`src/rtl/mmcm_drp_reconfig_ctrl.sv`:
```
// mmcm_drp_reconfig_ctrl
//   Run-time sequencer that retargets MMCME2_ADV CLKOUT1 between divide-30
//   (sel = 1) and divide-50 (sel = 0) through the DRP. The MMCM is held in
//   reset while the ClkReg1/ClkReg2 pair is read-modify-written, then it is
//   released and LOCKED is awaited.
// Ports
//   board_clk_i     100 MHz clock, also MMCM DCLK
//   RESETn_i        async active-low reset
//   req_i/sel_i     start request and target profile (sampled in IDLE only)
//   busy_o          sequence in progress
//   done_o          one-cycle success pulse
//   err_o/err_code_o sticky error, 01 = DRDY timeout, 10 = lock timeout
//   cur_sel_o       last successfully programmed profile
//   lock_lost_o     sticky, LOCKED fell while idle
//   mmcm_rst_o      MMCM reset request
//   daddr_o/di_o/den_o/dwe_o/do_i/drdy_i  DRP master port
//   locked_i        MMCM LOCKED (already in board_clk_i domain)
module mmcm_drp_reconfig_ctrl #(
  parameter logic Sysclk33M   = 1'b1,
  parameter int   RstHold     = 16,
  parameter int   DrdyTimeout = 64,
  parameter int   LockTimeout = 65536
) (
  input  logic        board_clk_i,
  input  logic        RESETn_i,
  input  logic        req_i,
  input  logic        sel_i,
  output logic        busy_o,
  output logic        done_o,
  output logic        err_o,
  output logic [1:0]  err_code_o,
  output logic        cur_sel_o,
  output logic        lock_lost_o,
  output logic        mmcm_rst_o,
  output logic [6:0]  daddr_o,
  output logic [15:0] di_o,
  output logic        den_o,
  output logic        dwe_o,
  input  logic [15:0] do_i,
  input  logic        drdy_i,
  input  logic        locked_i
);

  // One shared counter serves all three timed phases, sized for the longest.
  localparam int CntMax0 = (RstHold > DrdyTimeout) ? RstHold : DrdyTimeout;
  localparam int CntMax  = (CntMax0 > LockTimeout) ? CntMax0 : LockTimeout;
  localparam int CntW    = $clog2(CntMax + 1);

  localparam logic [CntW-1:0] RstHoldC = CntW'(RstHold);
  localparam logic [CntW-1:0] DrdyC    = CntW'(DrdyTimeout);
  localparam logic [CntW-1:0] LockC    = CntW'(LockTimeout);
  localparam logic [CntW-1:0] CntOne   = CntW'(1);

  localparam logic [1:0] ErrNone = 2'b00;
  localparam logic [1:0] ErrDrdy = 2'b01;
  localparam logic [1:0] ErrLock = 2'b10;

  typedef enum logic [3:0] {
    IDLE, RST_HOLD, RD_REQ, RD_WAIT, WR_REQ, WR_WAIT,
    RELEASE, WAIT_LOCK, DONE, ERR
  } state_e;

  state_e          state_q, state_d;
  logic [CntW-1:0] cnt_q, cnt_dec;
  logic            cnt_zero;
  logic            idx_q, tgt_q;
  logic [15:0]     di_q;
  logic            err_q, cur_sel_q, lock_lost_q, locked_prev_q;
  logic [1:0]      err_code_q;
  logic            rd_phase, wr_phase, drp_ack;
  logic [6:0]      reg_addr;
  logic [15:0]     keep_mask, new_bits;

  // Register table: idx 0 = ClkReg1 (high/low time), idx 1 = ClkReg2.
  always_comb begin
    reg_addr  = idx_q ? 7'h09 : 7'h08;
    keep_mask = idx_q ? 16'hFC00 : 16'hF000;
    new_bits  = idx_q ? 16'h0000 : (tgt_q ? 16'h03CF : 16'h0659);
  end

  assign cnt_zero = (cnt_q == '0);
  assign cnt_dec  = cnt_zero ? '0 : cnt_q - CntOne;
  assign rd_phase = (state_q == RD_REQ) || (state_q == RD_WAIT);
  assign wr_phase = (state_q == WR_REQ) || (state_q == WR_WAIT);
  // A response in the same cycle as den_o is accepted as well.
  assign drp_ack  = drdy_i && (rd_phase || wr_phase);

  // State register
  always_ff @(posedge board_clk_i or negedge RESETn_i) begin
    if (!RESETn_i) state_q <= IDLE;
    else           state_q <= state_d;
  end

  // Next-state logic; drdy_i/locked_i win over an expiring counter.
  always_comb begin
    state_d = state_q;
    case (state_q)
      IDLE:      if (req_i) state_d = RST_HOLD;
      RST_HOLD:  if (cnt_q <= CntOne) state_d = RD_REQ;
      RD_REQ:    state_d = drdy_i ? WR_REQ : RD_WAIT;
      RD_WAIT:   if (drdy_i) state_d = WR_REQ;
                 else if (cnt_zero) state_d = ERR;
      WR_REQ:    if (drdy_i) state_d = idx_q ? RELEASE : RD_REQ;
                 else state_d = WR_WAIT;
      WR_WAIT:   if (drdy_i) state_d = idx_q ? RELEASE : RD_REQ;
                 else if (cnt_zero) state_d = ERR;
      RELEASE:   state_d = WAIT_LOCK;
      WAIT_LOCK: if (locked_i) state_d = DONE;
                 else if (cnt_zero) state_d = ERR;
      DONE:      state_d = IDLE;
      ERR:       state_d = IDLE;
      default:   state_d = IDLE;
    endcase
  end

  // Output decode
  always_comb begin
    busy_o     = 1'b1;
    done_o     = 1'b0;
    mmcm_rst_o = 1'b0;
    den_o      = 1'b0;
    dwe_o      = 1'b0;
    daddr_o    = '0;
    case (state_q)
      IDLE:     busy_o = 1'b0;
      RST_HOLD: mmcm_rst_o = 1'b1;
      RD_REQ:   begin mmcm_rst_o = 1'b1; den_o = 1'b1; daddr_o = reg_addr; end
      WR_REQ:   begin mmcm_rst_o = 1'b1; den_o = 1'b1; dwe_o = 1'b1; daddr_o = reg_addr; end
      RD_WAIT,
      WR_WAIT:  begin mmcm_rst_o = 1'b1; daddr_o = reg_addr; end
      DONE:     done_o = 1'b1;
      default:  ;
    endcase
  end

  // Datapath: counter, table index, write data and status flags
  always_ff @(posedge board_clk_i or negedge RESETn_i) begin
    if (!RESETn_i) begin
      cnt_q         <= '0;
      idx_q         <= 1'b0;
      tgt_q         <= Sysclk33M;
      di_q          <= '0;
      err_q         <= 1'b0;
      err_code_q    <= ErrNone;
      cur_sel_q     <= Sysclk33M;
      lock_lost_q   <= 1'b0;
      locked_prev_q <= 1'b0;
    end else begin
      locked_prev_q <= locked_i;
      case (state_q)
        IDLE: begin
          if (req_i) begin
            tgt_q       <= sel_i;
            err_q       <= 1'b0;
            err_code_q  <= ErrNone;
            lock_lost_q <= 1'b0;
            cnt_q       <= RstHoldC;
            idx_q       <= 1'b0;
          end else if (locked_prev_q && !locked_i) begin
            lock_lost_q <= 1'b1;
          end
        end
        RST_HOLD, RD_WAIT, WR_WAIT, WAIT_LOCK: cnt_q <= cnt_dec;
        RD_REQ, WR_REQ: cnt_q <= DrdyC;
        RELEASE:        cnt_q <= LockC;
        DONE:           cur_sel_q <= tgt_q;
        ERR:            err_q <= 1'b1;
        default: ;
      endcase
      if (drp_ack && rd_phase) di_q <= (do_i & keep_mask) | new_bits;
      if (drp_ack && wr_phase && !idx_q) idx_q <= 1'b1;
      if (state_d == ERR && state_q != ERR)
        err_code_q <= (state_q == WAIT_LOCK) ? ErrLock : ErrDrdy;
    end
  end

  assign di_o        = di_q;
  assign err_o       = err_q;
  assign err_code_o  = err_code_q;
  assign cur_sel_o   = cur_sel_q;
  assign lock_lost_o = lock_lost_q;

endmodule

```
`config.mk`:
```
export PLATFORM = asap7
export DESIGN_NAME = mmcm_drp_reconfig_ctrl
export DESIGN_NICKNAME = d
export VERILOG_FILES = /design/src/rtl/mmcm_drp_reconfig_ctrl.sv
export SDC_FILE = /design/constraint.sdc
export NUM_CORES = 1
export LEC_CHECK = 0
export ABC_AREA = 1
export BUFFER_PORTS_ARGS = -buffer_cell BUFx4_ASAP7_75t_R
export CAP_MARGIN = 40
export CORE_MARGIN = 0.5
export CORE_UTILIZATION = 60
export CORNER = TC
export CTS_BUF_LIST = BUFx16f_ASAP7_75t_R
export DETAILED_ROUTE_END_ITERATION = 10
export GPL_TIMING_DRIVEN = 0
export PLACE_DENSITY = 0.92
export SYNTH_ARGS = -nofsm -noshare
export SYNTH_HDL_FRONTEND = slang
export SYNTH_SLANG_ARGS = --single-unit
```
`constraint.sdc`:
```
# times in ps, capacitances in fF
create_clock -name board_clk_i -period 540 [get_ports board_clk_i]
set_clock_uncertainty 15 [all_clocks]
set_input_delay 54 -clock board_clk_i [delete_from_list [all_inputs] [get_ports board_clk_i]]
set_output_delay 54 -clock board_clk_i [all_outputs]
set_load 10 [all_outputs]
```
# Word level (Yosys, flattened, before mapping)
# Index checks and enable logic that the tools add are counted.
# classes
addsub	1
multipliers	0
div	0
magnitude_cmp	1
eq_ne	12
shift	0
mux	33
bitwise	2
n_reduce_logical	30
# op_table
cell	n
one-hot mux 17 bit (4 select lines)	1
2-to-1 mux 17 bit	2
one-hot mux 4 bit (8 select lines)	1
2-to-1 mux 4 bit	7
2-to-1 mux 11 bit	2
<= comparator 17 x 1 -> 1 bit, second input constant	1
zero test 17 bit	1
subtractor 17 x 1 -> 17 bit, second input constant	1
bitwise AND 16 bit	1
equality test 4 x 3 -> 1 bit, second input constant	4
bitwise OR 16 x 11 -> 16 bit	1
equality test 4 bit, second input constant	3
2-to-1 mux 12 bit	1
AND reduction 2 bit	6
nonzero test 2 bit	6
2-to-1 mux 1 bit	11
2-to-1 mux 3 bit	3
equality test 4 x 2 -> 1 bit, second input constant	2
2-to-1 mux 2 bit	4
OR reduction 4 bit	2
logical AND 1 bit	6
OR reduction 5 bit	1
equality test 4 x 1 -> 1 bit, second input constant	1
zero test 4 bit	1
other kinds (7)	10
# word_totals
reg_bits	45
latch_bits	0
ramBits	0
mem_bits_ro	0
inputBits	22
output_inout_bits	33
wordCells	89
n_memories	0

# Logic depth before layout (Yosys ltp)
# Gate-level depths: netlist (run 1).
# logic_depth
depth_word	8
mapped_depth	10
ltp_nobuf	9

# Worst setup path after synthesis (run 1)
# OpenSTA, ideal clock, no wires.
# synth_timing
kind	register to register
start	reg state_q[2]
end	reg cnt_q[6]
setup_time_ps	21.2
t_arrival_ps	287.5
t_required_ps	503.8
slack_ps	216.2
stages_incl_launch_ff	9
n_path_buf	1
path_cell_list	DFFASRHQNx1 BUFx3 INVx1 NAND2x1 NOR2x1 AO21x1 INVx1 OA21x2 NAND2x1
# synth_between
elab_chain_len	4
elab_cells_between_ends	14
cone_classes	eq/ne: 8; mux: 1; reduce/logical: 5
# synth_lines
element	line_no	source
start: declaration	63	state_e state_q, state_d;
start signal: assignment	91	else state_q <= state_d;
equality test 4 x 2 -> 1 bit, or another cell as far along	150	case (state_q)
OR reduction 4 bit / OR reduction 2 bit (equally long branches)	-	
nonzero test 4 bit (no line)	-	
AND reduction 2 bit (no line)	-	
end signal: assignment	157	cnt_q <= RstHoldC;
end signal: assignment	163	RST_HOLD, RD_WAIT, WR_WAIT, WAIT_LOCK: cnt_q <= cnt_dec;
end signal: assignment	164	RD_REQ, WR_REQ: cnt_q <= DrdyC;
end: declaration	64	logic [CntW-1:0] cnt_q, cnt_dec;
# Several ways; a longest one is shown, not always the timed one.
# A chain may end at the register's enable or synchronous reset.

# Final worst setup path (run 1)
# layout_timing
start	reg state_q[0]
end	out mmcm_rst_o
# layout_between
elab_chain_len	3
elab_cells_between_ends	7
cone_classes	eq/ne: 5; mux: 1; reduce/logical: 1
# layout_lines
element	line_no	source
equality test 4 x 2 -> 1 bit, or another cell as far along	124	case (state_q)
OR reduction 5 bit (no line) (*)	-	
2-to-1 mux 1 bit (*)	124	
end: declaration	34	output logic mmcm_rst_o,
# Every way passes the cells marked *; elsewhere a longest branch is shown, timed or not.

==> run_results.csv, run 1 <==
group,metric,value,unit
status,status,"complete, no violations",
cts,hold_buffers,0,
cts,clkTransAtPathRegs,11,ps
yosys,ys_seq_elements,38,
yosys,async_flop_share,1.00,
sta,finalHoldViolations,0,
routing,first_pass_iters,2,
cells_and_area,mostFrequentLayoutCell,"INVx1",
worst_setup_path,crit_type,"reg2out",
worst_setup_path,crit_arrival,267,ps
cells_and_area,area_growth,25.2,%
power_and_ir_drop,intPower,0.345,mW
cells_and_area,seq_area,14.4,sq um
worst_setup_path,critical_path_required,471,ps
yosys,seq_area_frac_synth,0.398,
floorplan,core-area,58.4,sq um
floorplan,start_util,0.620,
routing,wl,610,microns
global_route,grt_pass1_wl,1.01,mm
cells_and_area,multiInputGateArea,18.2,sq um
placed_design,dpl.hpwl,463,microns
job,drv_cap,0,
floorplan,die_y,8.77,microns
placed_design,dp_cells,402,
sta,maxSlewHeadroom,0.717,
global_route,gr-usage-m3,0.215,
worst_setup_path,end_kind,"output port",
yosys,syn_area_per_cell,0.136,sq um
global_route,grt_use_m4,0.0290,
sta,fmax,2980,MHz
sta,min_period_over_period,0.622,
yosys,syn_area,36.2,sq um
cells_and_area,drive_gt1_frac,0.299,
floorplan,chipWidth,8.77,microns
cts,cts_setup_buffers,0,
power_and_ir_drop,power_frac_clock,0.140,
cts,clkLatencyLatePin,40,ps
cts,clk_path_buf_depth,2,
power_and_ir_drop,combPwrFrac,0.644,
floorplan,rows,28,
floorplan,die_area,76.9,sq um
routing,drtIter0Drc,49,
power_and_ir_drop,power_frac_seq,0.216,
cells_and_area,fillers,276,
global_route,grt_max_degree,39,
cells_and_area,num_antenna_cells,0,
cells_and_area,final_util,0.776,
cts,cts_resized,0,
yosys,synthCells,266,
placed_design,post_dp_cell_area,43.6,sq um
sta,tightestPinTransition,90.7,ps
yosys,yosysWarnings,1,
cells_and_area,stdcell_area,45.3,sq um
global_route,track_usage,0.104,
placed_design,port_buffers,38,
sta,holdWs,11.8,ps
routing,vias,2500,
global_route,grt_pass1_vias,2357,
sta,finalSetupViolCount,0,
cells_and_area,fin_nets,375,
cts,htreeDepth,2,
placed_design,gp_congestion,0.515,
routing,drc,0,
cells_and_area,mostFrequentLayoutCells,"INVx1, DFFASRHQNx1, TIEHIx1, BUFx4, NOR2x1",
cells_and_area,layout.cells.non_filler,410,
routing,vias_per_cell,6.10,
worst_hold_path,hold_class,"in2reg",
worst_setup_path,start_kind,"flop",
routing,avgRoutedWirePerCell,1.49,microns
global_route,grtUsagem2,0.224,
cts,cts_root_buf,"BUFx16f",
floorplan,ios,55,
power_and_ir_drop,p_sw,0.363,mW
global_route,grt_overflow,0,
cts,cts_made_buffers,5,
sta,fin_setup_tns,0,ps
yosys,synth_ff_type,"DFFASRHQNx1",
sta,finalMaxSlewViolations,0,
sta,rsz0062_at_grt,"no",
cts,cts.sinks,38,
power_and_ir_drop,ir_drop,3.55,mV
yosys,synth.distinct_cells,35,
global_route,grt.busiest_layer,"M2",
power_and_ir_drop,p_leak,34.4,nW
cts,cts_tree,"done",
routing,antenna_left,0,
sta,fin_crit,336,ps
worst_setup_path,critPathMaxFanout,5,
power_and_ir_drop,p_sw_frac,0.512,
power_and_ir_drop,powerDensity,15600,nW/um^2
[cells in the mapped netlist (all sizes together) (4+ instances only)]
cell type,count,area [sq um]
AOI21,13,1.52
DFFASRHQN,38,14.4
NAND3,6,1.09
XOR2,4,0.656
AND3,11,1.11
OA21,4,0.408
BUF,19,1.60
NAND2,34,3.79
AND2,8,0.700
OAI21,9,1.05
INV,42,1.91
AO21,20,1.75
NOR2,37,3.59
OAI22,5,0.729
[power groups by stage]
| stage | combinational, mW | sequential (mW) | clock [mW] |
|---|---|---|---|
| after global placement | 0.449 | 0.153 | 0 |
| final | 0.456 | 0.153 | 0.0991 |
| after CTS | 0.456 | 0.153 | 0.0995 |
| after detailed placement | 0.454 | 0.154 | 0 |
| after floorplan | 0.379 | 0.151 | 0 |
| after global routing | 0.471 | 0.155 | 0.103 |
[cells by family after synthesis]
group / after synthesis / synth area share
AOI/OAI and AO/OA: 56 / 0.170
and+or+nand+nor: 104 / 0.310
other: 2 / 0.00242
buffers and inverters: 61 / 0.0971
DFF: 38 / 0.398
xor gates and xnor gates: 5 / 0.0226
[sequential cells by signal (all words and copies together) (netlist names)]
signal	count
cur_sel_o	1
idx_q	1
err_code_o	2
err_o	1
tgt_q	1
state_q	4
di_o	9
cnt_q	17
locked_prev_q	1
lock_lost_o	1
[path summary, 6_finish.rpt]
path | start | slack [ps] | to | cells after the start
max | state_q[0]$_DFF_PN0_ | 204 | mmcm_rst_o | 4
min reg2reg | cnt_q[16]$_DFFE_PN0P_ | 42 | cnt_q[16]$_DFFE_PN0P_ | 1
min in group asynchronous | RESETn_i | 16 | cnt_q[7]$_DFFE_PN0P_ | 1
max reg2reg | cnt_q[5]$_DFFE_PN0P_ | 216 | cnt_q[2]$_DFFE_PN0P_ | 8
min | locked_i | 12 | locked_prev_q$_DFF_PN0_ | 1
max in group asynchronous | RESETn_i | 442 | tgt_q$_DFFE_PN1P_ | 1
[area by class of cell]
class                   count  share of cell area
plain buffers              19              0.0354
clock buffers               5              0.0354
clock inverters             3             0.00354
inverters                  42              0.0421
multi-input cells         165               0.402
flip-flops and latches     38               0.318
well taps                  56              0.0360
tie cells                  44              0.0425
repair buffers             38              0.0856
[routing by layer]
metal,routed length [microns],vias up,part of all wire
M1,-,959,-
M2,208,1362,0.34
M3,324,140,0.53
M4,51,39,0.084
M5,26,0,0.043
M6,0,0,0
M7,0,-,0
[critical path, stage by stage (launching register included)]
cell	delay, ps
DFFASRHQNx1	81
INVx1	38
AND3x1	36
OR3x1	32
BUFx4	37
[metrics by stage]
step | power (mW) | setup WS (ps)
2_1_floorplan | 0.530 | 216
3_3_place_gp | 0.602 | 219
3_5_place_dp | 0.608 | 217
4_1_cts | 0.709 | 205
5_1_grt | 0.728 | 199
6_report | 0.709 | 204
No activity file was read; power rests on OpenSTA's default activity.
==> run 2, diff against run 1 <==
- CORE_UTILIZATION: 60 -> 51
- PLACE_DENSITY: 0.92 -> 0.84
- clock period: 540 -> 290 ps (I/O delays scaled with it)
==> run 2 against run 1 <==
Cell area up 8.4%; worst setup slack worse by 200 ps; combinational power up 110%; final cell count up 9.0%; critical endpoint is now den_o; register-to-register slack worse by 210 ps; global-route usage down 0.91 points; non-clock buffer count up 31; routed wire length up 8.5%; sequential share of layout area down 2.5 points; sequential cell count unchanged.
==> run_results.csv, run 2 (synthesis results as in run 1) <==
group,metric,value,unit
status,status,"complete, no violations",
placed_design,port_buffers,38,
cells_and_area,fillers,319,
power_and_ir_drop,ir_drop,6.89,mV
sta,tightestPinTransition,99.8,ps
cells_and_area,largest_reg_flops,17,
cells_and_area,multiInputGateArea,18.7,sq um
floorplan,chipWidth,9.43,microns
job,drv_cap,0,
floorplan,core-area,70.1,sq um
power_and_ir_drop,p_sw_frac,0.496,
power_and_ir_drop,p_leak,40.9,nW
cells_and_area,mostFrequentLayoutCells,"DFFASRHQNx1, TIEHIx1, INVx1",
routing,vias_per_cell,5.91,
cts,cts_made_buffers,5,
worst_setup_path,cp_num_buf_inv,3,
worst_setup_path,critPathSlowestCell,"DFFASRHQNx1",
cells_and_area,num_antenna_cells,0,
global_route,track_usage,0.0950,
placed_design,dpl.hpwl,460,microns
cts,clk_path_buf_depth,2,
power_and_ir_drop,p_sw,0.704,mW
sta,finalSetupViolCount,0,
sta,fmax,3520,MHz
global_route,grt_max_degree,39,
worst_setup_path,crit_arrival,240,ps
worst_setup_path,start_kind,"flop",
floorplan,start_util,0.517,
routing,avgRoutedWirePerCell,1.48,microns
routing,first_pass_iters,4,
global_route,grt_pass1_wl,1.08,mm
floorplan,die_area,88.8,sq um
cts,cts.sinks,38,
worst_setup_path,crit_type,"reg2out",
worst_setup_path,end_kind,"output port",
worst_setup_path,critPathTopFamily,"buffers and inverters",
floorplan,ios,55,
floorplan,die_y,9.43,microns
floorplan,rows,31,
power_and_ir_drop,intPower,0.716,mW
placed_design,gp_congestion,0.515,
cells_and_area,area_growth,35.7,%
cells_and_area,seq_area,14.4,sq um
cts,clkLatencyLatePin,41,ps
sta,finalHoldViolations,0,
cells_and_area,regMostFlops,"cnt_q",
cts,htreeDepth,2,
routing,drtIter0Drc,52,
routing,antenna_left,0,
power_and_ir_drop,power_frac_seq,0.189,
cells_and_area,layout.cells.non_filler,447,
worst_hold_path,hold_class,"in2reg",
power_and_ir_drop,powerDensity,28900,nW/um^2
sta,min_period_over_period,0.981,
routing,drc,0,
worst_setup_path,worstPathCellList,"BUFx6f, INVx3, NAND2x2, NOR2x2, AO21x2, BUFx4",
power_and_ir_drop,power_frac_clock,0.134,
cts,cts_tree,"done",
cells_and_area,fin_nets,406,
sta,maxSlewHeadroom,0.688,
cts,clkTransAtPathRegs,13,ps
sta,fin_setup_tns,0,ps
routing,vias,2640,
worst_setup_path,critPathMaxFanout,8,
power_and_ir_drop,combPwrFrac,0.677,
cts,cts_root_buf,"BUFx16f",
power_and_ir_drop,p_total,1.42,mW
routing,wl,662,microns
worst_setup_path,slowest_delay,58,ps
cells_and_area,final_util,0.701,
worst_setup_path,critical_path_required,246,ps
cells_and_area,drive_gt1_frac,0.390,
placed_design,dp_cells,408,
sta,fin_crit,284,ps
global_route,grt_pass1_vias,2466,
sta,finalMaxSlewViolations,0,
global_route,grt_overflow,0,
[run 2: final cells by class]
cell class | count | share of cell area
multi-input cells | 165 | 0.382
tie cells | 44 | 0.0392
clock buffers | 5 | 0.0326
inverters | 42 | 0.0398
repair buffers | 69 | 0.137
plain buffers | 19 | 0.0356
clock inverters | 3 | 0.00415
well taps | 62 | 0.0368
flip-flops and latches | 38 | 0.293
[run 2: worst paths after layout]
kind | endpoint | slack, ps | from | depth (start not counted)
max | den_o | 6 | state_q[2]$_DFF_PN0_ | 6
min | locked_prev_q$_DFF_PN0_ | 2 | locked_i | 2
max reg2reg | cnt_q[12]$_DFFE_PN0P_ | 7 | state_q[0]$_DFF_PN0_ | 6
min reg2reg | lock_lost_o$_DFFE_PN0P_ | 43 | lock_lost_o$_DFFE_PN0P_ | 1
max in group asynchronous | cur_sel_o$_DFFE_PN1P_ | 198 | RESETn_i | 2
min in group asynchronous | cnt_q[14]$_DFFE_PN0P_ | 6 | RESETn_i | 2
[run 2: repair_timing]
| item | in CTS | in global routing |
|---|---|---|
| pin swaps | 8 | 6 |
| resized for setup | 11 | 6 |
| hold buffers | 2 | 0 |
| hold endpoints to repair | 37 | 0 |
| setup endpoints to repair | 17 | 12 |
| setup buffers | 18 | 11 |
[run 2: power by group through the flow]
stage          Clock, mW  Combinational [mW]  Sequential [mW]
2_1_floorplan          0               0.709            0.281
3_3_place_gp           0               0.840            0.285
3_5_place_dp           0               0.848            0.287
4_1_cts            0.190               0.929            0.272
5_1_grt            0.196               0.994            0.273
6_report           0.190               0.961            0.269
[run 2: layer usage]
metal  wire (microns)  vias to the layer above  track usage  part of all wire
M1                  -                     1020            -                 -
M7                  0                        -            0                 0
M6                  0                        0            0                 0
M5                 25                        0       0.0355             0.038
M3                352                      132        0.195              0.53
M4                 43                       40       0.0196             0.065
M2                241                     1448        0.213              0.36
[run 2: stage by stage]
| stage | hold WS, ps | cell area, sq um | setup WS [ps] |
|---|---|---|---|
| global placement | 29.9 | 43.8 | -32.3 |
| finish | 2.40 | 49.1 | 5.62 |
| CTS | 2.50 | 47.8 | 0.471 |
| floorplan | -12.7 | 38.1 | -8.51 |
| detailed placement | 29.9 | 43.8 | -35.4 |
| global route | 2.53 | 49.1 | -1.22 |
==> run 3, diff against run 2 <==
- CORE_UTILIZATION: 51 -> 52
- CTS_BUF_LIST: BUFx16f_ASAP7_75t_R -> BUFx4_ASAP7_75t_R
- PLACE_DENSITY: 0.84 -> 0.86
==> run 3 against run 2 <==
Sequential share of layout area is 0.22 points lower; largest power group unchanged; register-to-register slack worse by 5 ps; via count is 0.57% higher; first-iteration DRC count is 42% lower; the flow now finishes with violations (setup timing); total power is 4.2% lower; critical endpoint is now mmcm_rst_o.
==> run_results.csv, run 3 (synthesis results as in run 1) <==
group,metric,value,unit
floorplan,start_util,0.541,
routing,drtIter0Drc,30,
cts,htreeDepth,2,
sta,min_period_over_period,1.02,
cells_and_area,area_growth,36.8,%
worst_setup_path,critPathLaunch,"state_q[2]$_DFF_PN0_",
placed_design,dp_cells,406,
worst_setup_path,endpoint,"mmcm_rst_o",
worst_setup_path,end_kind,"output port",
worst_setup_path,reg2reg_slack,2,ps
cells_and_area,regMostFlops,"cnt_q",
power_and_ir_drop,p_leak,40.5,nW
status,status,"complete, but fails checks",
cts,cts_root_buf,"BUFx4",
routing,drc,0,
worst_setup_path,critical_path_required,246,ps
worst_setup_path,start_kind,"flop",
worst_setup_path,worstRegToRegCells,10,
power_and_ir_drop,ir_drop,6.61,mV
cts,clkTransAtPathRegs,23,ps
placed_design,gp_congestion,0.529,
routing,first_pass_iters,3,
job,drv_cap,0,
sta,finalSetupViolCount,2,
global_route,grt_pass1_vias,2500,
routing,vias,2655,
placed_design,port_buffers,38,
sta,finalHoldViolations,0,
status,failed_checks,"setup timing",
worst_setup_path,crit_type,"reg2out",
worst_hold_path,hold_class,"in2reg",
cts,cts_made_buffers,5,
cells_and_area,fillers,325,
cts,clk_path_buf_depth,2,
placed_design,post_dp_cell_area,43.7,sq um
global_route,track_usage,0.0943,
sta,fin_crit,295,ps
floorplan,ios,55,
cts,clkLatencyLatePin,56,ps
global_route,grt_pass1_wl,1.06,mm
sta,fmax,3380,MHz
worst_setup_path,r2r_end,"err_code_o[0]$_DFFE_PN0P_",
routing,vias_per_cell,5.72,
worst_setup_path,critPathMaxFanout,7,
cells_and_area,fin_nets,425,
sta,finalMaxSlewViolations,0,
cells_and_area,mostFrequentLayoutCells,"BUFx4, DFFASRHQNx1, TIEHIx1",
floorplan,chipWidth,9.34,microns
routing,antenna_left,0,
sta,maxSlewHeadroom,0.489,
worst_setup_path,reg2reg_from,"state_q[2]$_DFF_PN0_",
cells_and_area,largest_reg_flops,17,
cells_and_area,seq_area,14.4,sq um
cells_and_area,multiInputGateArea,18.7,sq um
sta,holdWs,2.81,ps
sta,tightestPinTransition,164,ps
floorplan,die_y,9.34,microns
sta,rsz0062_at_grt,"yes",
routing,avgRoutedWirePerCell,1.42,microns
sta,setup_slack,-5.49,ps
global_route,grt_overflow,0,
cells_and_area,stdcell_area,49.5,sq um
cells_and_area,drive_gt1_frac,0.428,
global_route,grt_max_degree,37,
power_and_ir_drop,powerDensity,27500,nW/um^2
routing,wl,660,microns
cells_and_area,layout.cells.non_filler,464,
floorplan,die_area,87.3,sq um
cells_and_area,num_antenna_cells,0,
floorplan,rows,30,
cts,cts.sinks,38,
floorplan,core-area,66.9,sq um
cts,cts_tree,"done",
worst_setup_path,crit_arrival,251,ps
placed_design,dpl.hpwl,467,microns
==> run 3: worst max-delay path, stage by stage (launching register included) <==
cell         delay (ps)
DFFASRHQNx1          62
BUFx6f               26
AND2x2               24
AND3x2               21
OR3x1                33
BUFx6f               26
==> run 3: worst min-delay path by stage <==
| stage | start | end | slack (ps) | cells past startpoint |
|---|---|---|---|---|
| floorplan | RESETn_i | cur_sel_o$_DFFE_PN1P_ | -13 | 0 |
| global placement | locked_i | locked_prev_q$_DFF_PN0_ | 30 | 1 |
| detailed placement | locked_i | locked_prev_q$_DFF_PN0_ | 30 | 1 |
| CTS | do_i[15] | di_o[15]$_DFFE_PN0P_ | 0.6 | 3 |
| global route | locked_i | locked_prev_q$_DFF_PN0_ | 0.4 | 3 |
| finish | locked_i | locked_prev_q$_DFF_PN0_ | 3 | 3 |
==> run 3: stage by stage <==
step | util | power [mW] | setup TNS (ps) | setup slack, ps
CTS | 0.720 | 1.31 | -8.51 | -7.90
global route | 0.740 | 1.40 | -31.5 | -10.7
floorplan | - | 0.990 | -38.7 | -8.51
detailed placement | 0.654 | 1.14 | -280 | -38.8
finish | 0.740 | 1.36 | -8.09 | -5.49
global placement | 0.654 | 1.13 | -233 | -34.7
==> run 3: what timing repair did <==
| item | 4_1_cts | 5_1_grt |
|---|---|---|
| endpoints found under the hold margin | 48 | 3 |
| setup buffers | 21 | 11 |
| setup endpoints to repair | 19 | 18 |
| pin swaps | 10 | 7 |
| hold buffers | 16 | 3 |
| gates resized for setup | 21 | 8 |
==> run 3: power breakdown <==
part | switching [mW] | internal [mW] | leakage [nW]
Combinational | 0.602 | 0.402 | 33.8
Sequential | 0.0493 | 0.221 | 5.99
Clock | 0.0523 | 0.0344 | 0.776
==> run 3: metal layers <==
metal	wire, microns	vias to the layer above	track usage
M7	0	-	0
M6	0	0	0
M5	22	0	0.0318
M4	48	34	0.0211
M3	350	128	0.197
M2	239	1433	0.209
M1	-	1060	-
==> run 3: final cells by class <==
class / instances / area share
tap: 60 / 0.0353
inverter: 42 / 0.0400
clock buffer: 5 / 0.0103
buffer: 18 / 0.0339
tie: 44 / 0.0389
multi-input combinational: 165 / 0.378
sequential: 38 / 0.291
clock inverter: 3 / 0.00383
timing repair buffer: 89 / 0.169
